[config.mk]
export PLATFORM = asap7
export DESIGN_NAME = wb_stage
export DESIGN_NICKNAME = d
export VERILOG_FILES = /design/src/rtl/wb_pkg.sv /design/src/rtl/wb_stage_load_align.sv /design/src/rtl/wb_stage.sv
export SDC_FILE = /design/constraint.sdc
export NUM_CORES = 1
export LEC_CHECK = 0
export BUFFER_PORTS_ARGS = -buffer_cell BUFx2_ASAP7_75t_R
export CAP_MARGIN = 10
export CORE_ASPECT_RATIO = 1.25
export CORE_MARGIN = 1
export CORE_UTILIZATION = 55
export CORNER = TC
export DETAILED_ROUTE_END_ITERATION = 8
export PLACE_DENSITY = 0.88
export SYNTH_ARGS = -nofsm -noshare
export SYNTH_HDL_FRONTEND = slang
export SYNTH_HIERARCHICAL = 1
export SYNTH_MINIMUM_KEEP_SIZE = 0
export SYNTH_SLANG_ARGS = --single-unit
[constraint.sdc]
# times in ps, capacitances in fF
create_clock -name clk -period 650 [get_ports clk]
set_clock_uncertainty 20 [all_clocks]
set_input_delay 32.5 -clock clk [delete_from_list [all_inputs] [get_ports clk]]
set_output_delay 32.5 -clock clk [all_outputs]
set_load 2 [all_outputs]
[src/rtl/wb_pkg.sv]
// Shared types and constants for the writeback stage.
package wb_pkg;

  localparam int DW_DEF = 32;
  localparam int AW_DEF = 5;

  localparam logic [2:0] LD_NONE = 3'd0;
  localparam logic [2:0] LD_W    = 3'd1;
  localparam logic [2:0] LD_H    = 3'd2;
  localparam logic [2:0] LD_HU   = 3'd3;
  localparam logic [2:0] LD_B    = 3'd4;
  localparam logic [2:0] LD_BU   = 3'd5;

  typedef enum logic {
    IDLE      = 1'b0,
    WAIT_DATA = 1'b1
  } state_t;

endpackage

[src/rtl/wb_stage_load_align.sv]
// Big-endian load alignment and sign/zero extension of a raw cache word.
module load_align
  import wb_pkg::*;
(
  input  logic [31:0] rdata,
  input  logic [2:0]  ldtype,
  input  logic [1:0]  addr_lo,
  output logic [31:0] data
);

  logic [15:0] half;
  logic [7:0]  byte_sel;

  always_comb begin
    half = addr_lo[1] ? rdata[15:0] : rdata[31:16];
    case (addr_lo)
      2'd0:    byte_sel = rdata[31:24];
      2'd1:    byte_sel = rdata[23:16];
      2'd2:    byte_sel = rdata[15:8];
      default: byte_sel = rdata[7:0];
    endcase
  end

  always_comb begin
    case (ldtype)
      LD_H:    data = {{16{half[15]}}, half};
      LD_HU:   data = {16'h0000, half};
      LD_B:    data = {{24{byte_sel[7]}}, byte_sel};
      LD_BU:   data = {24'h000000, byte_sel};
      default: data = rdata;
    endcase
  end

endmodule

[src/rtl/wb_stage.sv]
// Writeback stage: accepts memory-stage results, waits on late loads, drives the regfile write port.
// Optional performance counters are built when WB_PERF_EN is defined.
module wb_stage
  import wb_pkg::*;
#(
  parameter int DW = DW_DEF,
  parameter int AW = AW_DEF
) (
  input  logic          clk,
  input  logic          rst,
  input  logic          m_valid,
  output logic          m_ready,
  input  logic          m_regwrite,
  input  logic [AW-1:0] m_dest,
  input  logic [DW-1:0] m_alu_result,
  input  logic [2:0]    m_ldtype,
  input  logic [1:0]    m_addr_lo,
  input  logic [DW-1:0] m_rdata,
  input  logic          m_rdata_valid,
  output logic          we3,
  output logic [AW-1:0] a3,
  output logic [DW-1:0] wd3,
  output logic          fwd_valid,
  output logic [AW-1:0] fwd_dest,
  output logic [DW-1:0] fwd_data,
  output logic          ld_stall
`ifdef WB_PERF_EN
  ,
  output logic [31:0]   perf_retired,
  output logic [31:0]   perf_ldwait
`endif
);

  state_t state, state_nxt;

  logic          w_valid, w_valid_nxt;
  logic          w_regwrite, w_regwrite_nxt;
  logic [AW-1:0] w_dest, w_dest_nxt;
  logic [DW-1:0] w_data, w_data_nxt;

  logic          c_regwrite, c_regwrite_nxt;
  logic [AW-1:0] c_dest, c_dest_nxt;
  logic [2:0]    c_ldtype, c_ldtype_nxt;
  logic [1:0]    c_addr_lo, c_addr_lo_nxt;

  logic          xfer;
  logic          is_load;
  logic [2:0]    al_ldtype;
  logic [1:0]    al_addr_lo;
  logic [31:0]   al_data;

  assign m_ready  = (state == IDLE);
  assign ld_stall = (state == WAIT_DATA);
  assign xfer     = m_valid & m_ready;
  assign is_load  = (m_ldtype != LD_NONE);

  // While waiting, alignment must use the fields captured at accept time.
  assign al_ldtype  = ld_stall ? c_ldtype  : m_ldtype;
  assign al_addr_lo = ld_stall ? c_addr_lo : m_addr_lo;

  load_align u_align (
    .rdata   (m_rdata),
    .ldtype  (al_ldtype),
    .addr_lo (al_addr_lo),
    .data    (al_data)
  );

  always_comb begin
    state_nxt      = state;
    w_valid_nxt    = 1'b0;
    w_regwrite_nxt = w_regwrite;
    w_dest_nxt     = w_dest;
    w_data_nxt     = w_data;
    c_regwrite_nxt = c_regwrite;
    c_dest_nxt     = c_dest;
    c_ldtype_nxt   = c_ldtype;
    c_addr_lo_nxt  = c_addr_lo;
    case (state)
      IDLE: begin
        if (xfer) begin
          if (!is_load) begin
            w_valid_nxt    = 1'b1;
            w_regwrite_nxt = m_regwrite;
            w_dest_nxt     = m_dest;
            w_data_nxt     = m_alu_result;
          end else if (m_rdata_valid) begin
            w_valid_nxt    = 1'b1;
            w_regwrite_nxt = m_regwrite;
            w_dest_nxt     = m_dest;
            w_data_nxt     = al_data;
          end else begin
            c_regwrite_nxt = m_regwrite;
            c_dest_nxt     = m_dest;
            c_ldtype_nxt   = m_ldtype;
            c_addr_lo_nxt  = m_addr_lo;
            state_nxt      = WAIT_DATA;
          end
        end
      end
      WAIT_DATA: begin
        if (m_rdata_valid) begin
          w_valid_nxt    = 1'b1;
          w_regwrite_nxt = c_regwrite;
          w_dest_nxt     = c_dest;
          w_data_nxt     = al_data;
          state_nxt      = IDLE;
        end
      end
      default: state_nxt = IDLE;
    endcase
  end

  always_ff @(posedge clk or negedge rst) begin
    if (!rst) begin
      state      <= IDLE;
      w_valid    <= 1'b0;
      w_regwrite <= 1'b0;
      w_dest     <= '0;
      w_data     <= '0;
      c_regwrite <= 1'b0;
      c_dest     <= '0;
      c_ldtype   <= LD_NONE;
      c_addr_lo  <= 2'd0;
    end else begin
      state      <= state_nxt;
      w_valid    <= w_valid_nxt;
      w_regwrite <= w_regwrite_nxt;
      w_dest     <= w_dest_nxt;
      w_data     <= w_data_nxt;
      c_regwrite <= c_regwrite_nxt;
      c_dest     <= c_dest_nxt;
      c_ldtype   <= c_ldtype_nxt;
      c_addr_lo  <= c_addr_lo_nxt;
    end
  end

  assign we3       = w_valid & w_regwrite & (w_dest != '0);
  assign a3        = w_dest;
  assign wd3       = w_data;
  assign fwd_valid = we3;
  assign fwd_dest  = w_dest;
  assign fwd_data  = w_data;

`ifdef WB_PERF_EN
  always_ff @(posedge clk or negedge rst) begin
    if (!rst) begin
      perf_retired <= 32'd0;
      perf_ldwait  <= 32'd0;
    end else begin
      if (we3)      perf_retired <= perf_retired + 32'd1;
      if (ld_stall) perf_ldwait  <= perf_ldwait + 32'd1;
    end
  end
`endif

endmodule

# ---- Word level (Yosys, flattened, before mapping)
# Index checks and enable logic that the tools add are counted.
dict set report word_totals {
  ff_bits 51
  in_bits 79
  out_inout_bits 78
}
dict set report classes {
  n_eq_ne 9
  n_mux 27
  bitwise_logic 5
  n_reduce_logical 5
}
# op count
set ops {}
lappend ops {{$pmux W32 S4} 1}
lappend ops {{$mux W32} 3}
lappend ops {{$pmux W32 S2} 1}
lappend ops {{$pmux W8 S3} 1}
lappend ops {{$mux W5} 4}
lappend ops {{$mux W16} 1}
lappend ops {{$mux W1} 10}
lappend ops {{$pmux W5 S2} 1}
lappend ops {{$eq A3 B2 Y1 const B} 2}
lappend ops {{$eq A3 B3 Y1 const B} 2}
lappend ops {{$pmux W1 S2} 3}
lappend ops {{$reduce_bool A5 Y1} 1}
lappend ops {{$reduce_and A4 Y1} 1}
lappend ops {{$and A1 B1 Y1} 3}
lappend ops {{$mux W3} 1}
lappend ops {{$ne A3 B3 Y1 const B} 1}
lappend ops {{$reduce_and A3 Y1} 1}
lappend ops {{$reduce_bool A3 Y1} 1}
lappend ops {{$eq A2 B1 Y1 const B} 1}
lappend ops {{$eq A2 B2 Y1 const B} 1}
lappend ops {{$logic_not A2 Y1} 1}
lappend ops {{$mux W2} 1}
lappend ops {{$ne A2 B1 Y1 const B} 1}
lappend ops {{$ne A2 B2 Y1 const B} 1}
lappend ops {{$not A1 Y1} 2}

# ---- Depth between registers and ports, before layout
# Gate-level depths: netlist (run 1).
dict set report logic_depth {
  word_depth 8
  ltp_mapped 12
  depth_no_buf 8
}

# ---- By module
# The synthesis (run 1) kept the hierarchy.
# mod n_inst cells_per_inst area_per_inst_um2 seq_area_each_um2
set modules_own_cells {}
lappend modules_own_cells {wb_stage 1 279 40.503 19.333}
lappend modules_own_cells {load_align 1 98 10.789 0.000}

# ---- Least setup slack after synthesis (run 1)
# OpenSTA, ideal clock, no wires.
dict set report synth_path {
  path_kind {reg2reg}
  from {register state, in the netlist ld_stall}
  to {register w_data[13], in the netlist fwd_data[13]}
  setup_ps 8.4
  arrival_ps 422.8
  t_required_ps 621.6
  setup_slack_ps 198.7
  stages_incl_launch_ff 13
  path_buffers 4
  path_cell_list {DFFASRHQNx1 BUFx2 BUFx2 NOR2x1 AO21x1 BUFx6f AND2x4 AO21x1 AO22x2 BUFx6f AO222x2 AO32x1 AO22x2}
}
dict set report synth_between {
  elab_chain_len 8
}
# item line_no
set synth_rtl {}
lappend synth_rtl {{start, declared} wb_stage.sv:34} ;# state_t state, state_nxt;
lappend synth_rtl {{start signal, assigned} wb_stage.sv:125} ;# state <= state_nxt;
lappend synth_rtl {{$mux W2 *} wb_stage.sv:59} ;# assign al_addr_lo = ld_stall ? c_addr_lo : m_addr_lo;
lappend synth_rtl {{named net al_addr_lo[1]} wb_stage.sv:49} ;# logic [1:0] al_addr_lo;
lappend synth_rtl {{$eq A2 B2 Y1 (tied with other cells)} wb_stage_load_align.sv:16} ;# case (addr_lo)
lappend synth_rtl {{$pmux W8 S3} wb_stage_load_align.sv:16}
lappend synth_rtl {{$pmux W32 S4 *} wb_stage_load_align.sv:25} ;# case (ldtype)
lappend synth_rtl {{named net al_data[13]} wb_stage.sv:50} ;# logic [31:0] al_data;
lappend synth_rtl {{$mux W32 *} {wb_stage.sv:86, wb_stage.sv:101}}
lappend synth_rtl {{$mux W32} wb_stage.sv:81} ;# if (!is_load) begin
lappend synth_rtl {{$mux W32} wb_stage.sv:80} ;# if (xfer) begin
lappend synth_rtl {{$pmux W32 S2 *} wb_stage.sv:78} ;# case (state)
lappend synth_rtl {{end signal, assigned} wb_stage.sv:129} ;# w_data <= w_data_nxt;
lappend synth_rtl {{end, declared} wb_stage.sv:39} ;# logic [DW-1:0] w_data, w_data_nxt;
# Mark *: on every way through the listed nets, which the timed path passes. The rest lies on a longest branch. The select of a mux whose other input is x is not followed.
# A chain may end at the register's enable or synchronous reset.

# ---- Final worst setup path (run 1)
dict set report layout_path {
  from {register state, in the netlist ld_stall}
  to {register w_data[30], in the netlist fwd_data[30]}
}
# item line_no
set layout_lines {}
lappend layout_lines {{$mux W3 *} wb_stage.sv:58} ;# assign al_ldtype = ld_stall ? c_ldtype : m_ldtype;
lappend layout_lines {{named net al_ldtype[2]} wb_stage.sv:48} ;# logic [2:0] al_ldtype;
lappend layout_lines {{$eq A3 B3 Y1 or $eq A3 B2 Y1 (tied branches)} wb_stage_load_align.sv:25}
lappend layout_lines {{$pmux W32 S4 *} wb_stage_load_align.sv:25}
lappend layout_lines {{named net al_data[30]} wb_stage.sv:50}
lappend layout_lines {{$mux W32 *} {wb_stage.sv:86, wb_stage.sv:101}}
lappend layout_lines {{$mux W32} wb_stage.sv:81}
lappend layout_lines {{$mux W32} wb_stage.sv:80}
lappend layout_lines {{$pmux W32 S2 *} wb_stage.sv:78}
# Marked as above.

==> results of run 1 <==
## worst reg2reg max path: stages (launching register included)
cell and delay, ps:
DFFASRHQNx1 82, BUFx3 78, NOR2x1 30, AO21x1 60, INVx2 42, AND2x2 34, AND3x1 63, AO221x1 41
AO32x1 27, AO22x2 22
## layer usage
metal  GRT usage  vias to the layer above
M7             0                        -
M6             0                        0
M5        0.0507                        0
M4        0.0361                      102
M3         0.247                      575
M2         0.259                     2395
M1             -                     1739
## cell families (layout without fill, tap and decap cells)
| logic type | after synthesis | in the layout | synth area share |
|---|---|---|---|
| xor+xnor | 1 | 1 | 0.00313 |
| simple gates | 56 | 56 | 0.103 |
| flops | 51 | 51 | 0.377 |
| compound gates | 149 | 149 | 0.364 |
| buf+inv | 119 | 285 | 0.153 |
| other cells | 1 | 51 | 0.000853 |
## synthesized netlist by cell type, types with 6 or more instances
cell type | n | area, µm²
INVx1 | 46 | 2.01
NAND2x1 | 7 | 0.612
BUFx2 | 65 | 4.74
AO21x1 | 34 | 2.97
NOR2x1 | 16 | 1.40
AND3x1 | 11 | 0.962
DFFASRHQNx1 | 51 | 19.3
AO222x2 | 9 | 1.57
OA211x2 | 6 | 0.700
AO22x2 | 31 | 4.52
AO221x1 | 23 | 3.35
AO32x1 | 32 | 3.73
AND2x2 | 15 | 1.31
AOI22x1 | 7 | 1.02
## registers in the layout (all words and copies together) (netlist names)
signal,flops
fwd_data,32
ld_stall,1
c_addr_lo,2
w_valid,1
c_ldtype,3
c_dest,5
c_regwrite,1
w_regwrite,1
a3,5
## final timing paths
| check | start | to | cells past startpoint |
|---|---|---|---|
| worst max-delay path | ld_stall | fwd_data[30] | 9 |
| worst min-delay path | m_alu_result[8] | fwd_data[8] | 4 |
| worst max register to register | ld_stall | fwd_data[30] | 9 |
| worst min register to register | w_regwrite | w_regwrite | 1 |
| max in group asynchronous | rst | fwd_data[9] | 2 |
| min in group asynchronous | rst | fwd_data[13] | 2 |
## repair_timing
item | 4_1_cts | 5_1_grt
gates resized for setup | 0 | 0
hold buffers | 61 | 11
endpoints found under the hold margin | 93 | 11
## power groups by stage
stage / logic, W / registers (W) / clock network (W)
after floorplan: 0.000127 / 0.000114 / 0
after global placement: 0.000161 / 0.000115 / 0
after detailed placement: 0.000162 / 0.000115 / 0
after CTS: 0.000170 / 0.000112 / 0.0000465
after global routing: 0.000180 / 0.000113 / 0.0000485
final: 0.000173 / 0.000112 / 0.0000460
## cell type report
type                    count  area [µm²]
flip-flops and latches     51        19.3
inverters                  47        2.07
fillers                   439        22.9
tie cells                  51        2.23
repair buffers            230        16.8
multi-input cells         206        24.1
clock buffers               6       0.539
clock inverters             2       0.190
well taps                  78        2.27
## metrics by stage
step,worst slack (ps),instances
5_1_grt,124,671
3_3_place_gp,161,591
3_5_place_dp,150,591
6_report,136,671
4_1_cts,144,660
2_1_floorplan,199,427
==> out/qor.csv, run 1 <==
stage,metric,value,unit
timing,setup tns final,0,ps
yosys,Synth Instances,377,
cts,CTS tree,built,
power,VDD IR max,1.72,mV
critical_path,"critical path, cell by cell","BUFx3, NOR2x1, AO21x1, INVx2, AND2x2, AND3x1, AO221x1, AO32x1, AO22x2",
final_layout,Synth-to-Final Area Change,31.6,%
power,cell-internal power,0.000202,W
critical_path,CP Class,reg -> reg,
critical_path,arrival time at the worst endpoint,538,ps
critical_path,Worst setup EP type,register,
final_layout,n_diodes,0,
yosys,syn avg cell area,0.136,µm²
yosys,post-synthesis register bit count,51,
final_layout,ratio of cells with drive above 1 in the final layout,0.519,
yosys,mapped cell area,51.3,µm²
grt,largest net degree at the start of global routing,57,
floorplan,I/O pin total,157,
timing,final-report hold violation count,0,
timing,max-slew violations,0,
floorplan,core area,90.4,µm²
detailed_routing,vias per cell,7.17,
cts,CTS Root Cell,BUFx2,
flow_run,Max-Cap Viols,0,
floorplan,die footprint,136,µm²
power,sequential power share,0.339,
detailed_routing,highest metal used,M5,
detailed_routing,vias after detailed routing,4811,
yosys,Synth Flop Type,DFFASRHQNx1,
critical_path,worst path buffer plus inverter count,2,
final_layout,fin area,67.5,µm²
power,Pwr per Cell Area,4900,mW/mm²
yosys,synth warn,33,
power,clock power share,0.139,
cts,TritonCTS Buffers,5,
grt,first-pass GRT wire length,2120,µm
critical_path,CP startpoint kind,register,
power,combinational power share,0.522,
floorplan,chip width,10.6,µm
critical_path,CP Max Fanout,56,
critical_path,Crit-path slowest cell,DFFASRHQNx1,
timing,Setup Viol. Count Final,0,
floorplan,num rows,39,
final_layout,NumNets Final,671,
detailed_routing,DR WL M3,671,µm
power,Leak,44.5,nW
critical_path,R2R setup slack,136,ps
grt,vias in the first global route,4370,
detailed_routing,Pre-antenna DRT Iters,4,
final_layout,post-layout util,0.747,
timing,Slew HR,0.260,
grt,All-Layer GR Usage,0.121,
detailed_routing,initial DRC count,157,
grt,grt total ovfl,0,
yosys,library cells used by synthesis,29,
detailed_routing,WL M4,231,µm
detailed_routing,drc violations,0,
critical_path,critical path required time,674,ps
timing,final worst hold slack,2.45,ps
floorplan,Die H,12.8,µm
cts,Clock Sinks,51,
cts,CTS Buffer Depth,2,
timing,RSZ-0062 raised after global routing,no,
place,DP Area,61.5,µm²
critical_path,critical path's largest stage delay,82,ps
timing,Worst-Margin Slew,237,ps
cts,clock latency at the later pin of the worst-skew pair,59,ps
yosys,sequential area share after synthesis,0.377,
timing,Highest Clock Rate,1950,MHz
outcome,status,finished clean,
detailed_routing,WL/cell,2.07,µm
final_layout,most frequent cells in the layout,"233 x BUFx2, 51 x DFFASRHQNx1, 51 x TIEHIx1",
cts,"CTS clk-pin slew, worst paths",50,ps
critical_path,Top delay family on crit path,compound AO/OA/AOI/OAI gates,
cts,H-tree depth,2,
place,hpwl dp,977,µm
yosys,Synth async-reset ratio,1.00,
power,Sw Ratio,0.391,
place,PortBufs,156,
detailed_routing,final WL,1390,µm
final_layout,"most common cell after layout, fill and taps aside",BUFx2,
power,Pwr Total,0.000331,W
detailed_routing,wl on M2,395,µm
cts,Post-CTS Setup Inserts,0,
place,routability cong.,0.614,
detailed_routing,Post-DRT Antenna Nets,0,
floorplan,Starting Density,0.567,
timing,final critical-path required period,514,ps
timing,Final Cycle Share,0.791,
power,Net Switching,0.000130,W
min_path,HP Class,in -> reg,
(Power assumes the default switching activity.)
==> run 2, diff against run 1 <==
--- a/config.mk
+++ b/config.mk
@@ -9,10 +9,10 @@
 export CAP_MARGIN = 10
 export CORE_ASPECT_RATIO = 1.25
 export CORE_MARGIN = 1
-export CORE_UTILIZATION = 55
+export CORE_UTILIZATION = 46
 export CORNER = TC
 export DETAILED_ROUTE_END_ITERATION = 8
-export PLACE_DENSITY = 0.88
+export PLACE_DENSITY = 0.79
 export SYNTH_ARGS = -nofsm -noshare
 export SYNTH_HDL_FRONTEND = slang
 export SYNTH_HIERARCHICAL = 1
==> constraint.sdc (replaced) <==
# times in ps, capacitances in fF
create_clock -name clk -period 430 [get_ports clk]
set_clock_uncertainty 20 [all_clocks]
set_input_delay 21.5 -clock clk [delete_from_list [all_inputs] [get_ports clk]]
set_output_delay 21.5 -clock clk [all_outputs]
set_load 2 [all_outputs]
==> out/qor.csv, run 2 (synthesis results as in run 1) <==
stage,metric,value,unit
outcome,status,"finished, violations left",
outcome,failing checks,negative hold slack,
critical_path,CP startpoint kind,register,
cts,CTS tree,built,
critical_path,reg-to-reg critical path startpoint,ld_stall,
timing,setup tns final,0,ps
timing,final critical-path required period,412,ps
detailed_routing,Pre-antenna DRT Iters,5,
final_layout,ratio of cells with drive above 1 in the final layout,0.556,
cts,H-tree depth,2,
detailed_routing,WL/cell,2.06,µm
timing,max-slew violations,0,
detailed_routing,initial DRC count,195,
final_layout,n_diodes,0,
critical_path,CP Class,reg -> reg,
place,dpl cells,612,
detailed_routing,DR WL M3,751,µm
floorplan,num rows,43,
floorplan,core area,109,µm²
critical_path,r2r endpoint,fwd_data[31],
grt,first-pass GRT wire length,2330,µm
timing,worst setup margin,18.2,ps
detailed_routing,Post-DRT Antenna Nets,0,
detailed_routing,vias after detailed routing,5112,
place,routability cong.,0.581,
place,pre-CTS setup slack,18.2,ps
critical_path,CP Launch Point,ld_stall,
timing,Final Cycle Share,0.958,
floorplan,I/O pin total,157,
min_path,HP Class,in -> async,
detailed_routing,wl on M2,487,µm
cts,clock latency at the later pin of the worst-skew pair,59,ps
final_layout,most frequent cells in the layout,"264 x BUFx2, 51 x DFFASRHQNx1, 51 x TIEHIx1",
timing,RSZ-0062 raised after global routing,no,
power,Leak,49.0,nW
floorplan,chip width,11.4,µm
flow_run,Max-Cap Viols,0,
timing,Setup Viol. Count Final,0,
cts,TritonCTS Buffers,5,
cts,CTS Buffer Depth,2,
grt,grt total ovfl,0,
detailed_routing,vias per cell,7.02,
cts,CTS Root Cell,BUFx4,
power,Pwr per Cell Area,7310,mW/mm²
final_layout,max reg flops,32,
critical_path,worst r2r path cells,8,
timing,Slew HR,0.271,
timing,Highest Clock Rate,2430,MHz
cts,Post-CTS Setup Inserts,0,
detailed_routing,drc violations,0,
grt,vias in the first global route,4707,
detailed_routing,final WL,1500,µm
cts,"CTS clk-pin slew, worst paths",27,ps
floorplan,Die H,13.8,µm
critical_path,Worst setup EP type,register,
grt,largest net degree at the start of global routing,52,
power,VDD IR max,3.46,mV
grt,All-Layer GR Usage,0.112,
floorplan,Starting Density,0.470,
final_layout,NumNets Final,720,
timing,final worst hold slack,-1.33,ps
place,hpwl dp,1080,µm
critical_path,critical path required time,454,ps
final_layout,"most common cell after layout, fill and taps aside",BUFx2,
critical_path,CP Max Fanout,16,
floorplan,die footprint,158,µm²
place,PortBufs,156,
timing,Worst-Margin Slew,233,ps
final_layout,Synth-to-Final Area Change,40.0,%
power,Pwr Total,0.000525,W
critical_path,R2R setup slack,18,ps
cts,Clock Sinks,51,
timing,final-report hold violation count,2,
final_layout,Layout Cells excl Fill,728,
critical_path,Worst Setup EP,fwd_data[31],
critical_path,arrival time at the worst endpoint,436,ps
detailed_routing,WL M4,160,µm
run 2: cell count changes in the layout (fill, tap and decap cells not counted), moves of 2 or more:
cell / delta
BUFx6f: +2
BUFx4: +5
BUFx3: +10
BUFx2: +31
run 2: repair_timing:
action                                  in CTS  in global routing
hold endpoints to repair                   101                  6
hold buffers                               102                  6
gates resized for setup                      0                  2
endpoints found under the setup margin       0                  3
run 2: worst min-delay path by stage:
stage                              end  slack (ps)  cells past startpoint
after floorplan                  a3[0]         -20                      0
after global placement    c_addr_lo[0]          28                      2
after detailed placement    c_regwrite          29                      2
after CTS                 fwd_data[15]        0.04                      2
after global routing      fwd_data[22]        -0.4                      4
final                     fwd_data[13]          -1                      2
run 2: critical path, stage by stage (launching register included):
cell and delay [ps]:
DFFASRHQNx1 97, NOR2x1 20, AO21x1 40, INVx1 29, AO21x1 32, AND3x1 68
AO221x1 38, AO32x1 25, AO22x2 23
run 2: through the flow:
step,hold slack [ps],area [µm²],util
after floorplan,-19.7,53.6,-
after global placement,28.4,63.0,0.578
after detailed placement,28.5,63.0,0.578
after CTS,0.0375,71.3,0.654
after global routing,-0.426,71.8,0.658
final,-1.33,71.8,0.658
run 2: report_power, final:
part	internal (W)	switching [W]	total [W]
Combinational	0.000137	0.000137	0.000274
Clock	0.0000317	0.0000481	0.0000798
Sequential	0.000156	0.0000147	0.000170
run 2: final cells by class:
cell class | count | area (µm²)
Sequential cell | 51 | 19.3
Multi-Input combinational cell | 206 | 24.1
Timing Repair Buffer | 279 | 20.7
Inverter | 47 | 2.07
Clock inverter | 2 | 0.190
Fill cell | 559 | 37.3
Clock buffer | 6 | 0.685
Tie cell | 51 | 2.23
Tap cell | 86 | 2.51
run 2: layer usage:
metal  share of wire  up-vias  track usage
M7                 0        -            0
M4              0.11      113       0.0244
M2              0.33     2641        0.240
M6                 0        0            0
M1                 -     1837            -
M5             0.065        0       0.0513
M3              0.50      521        0.232
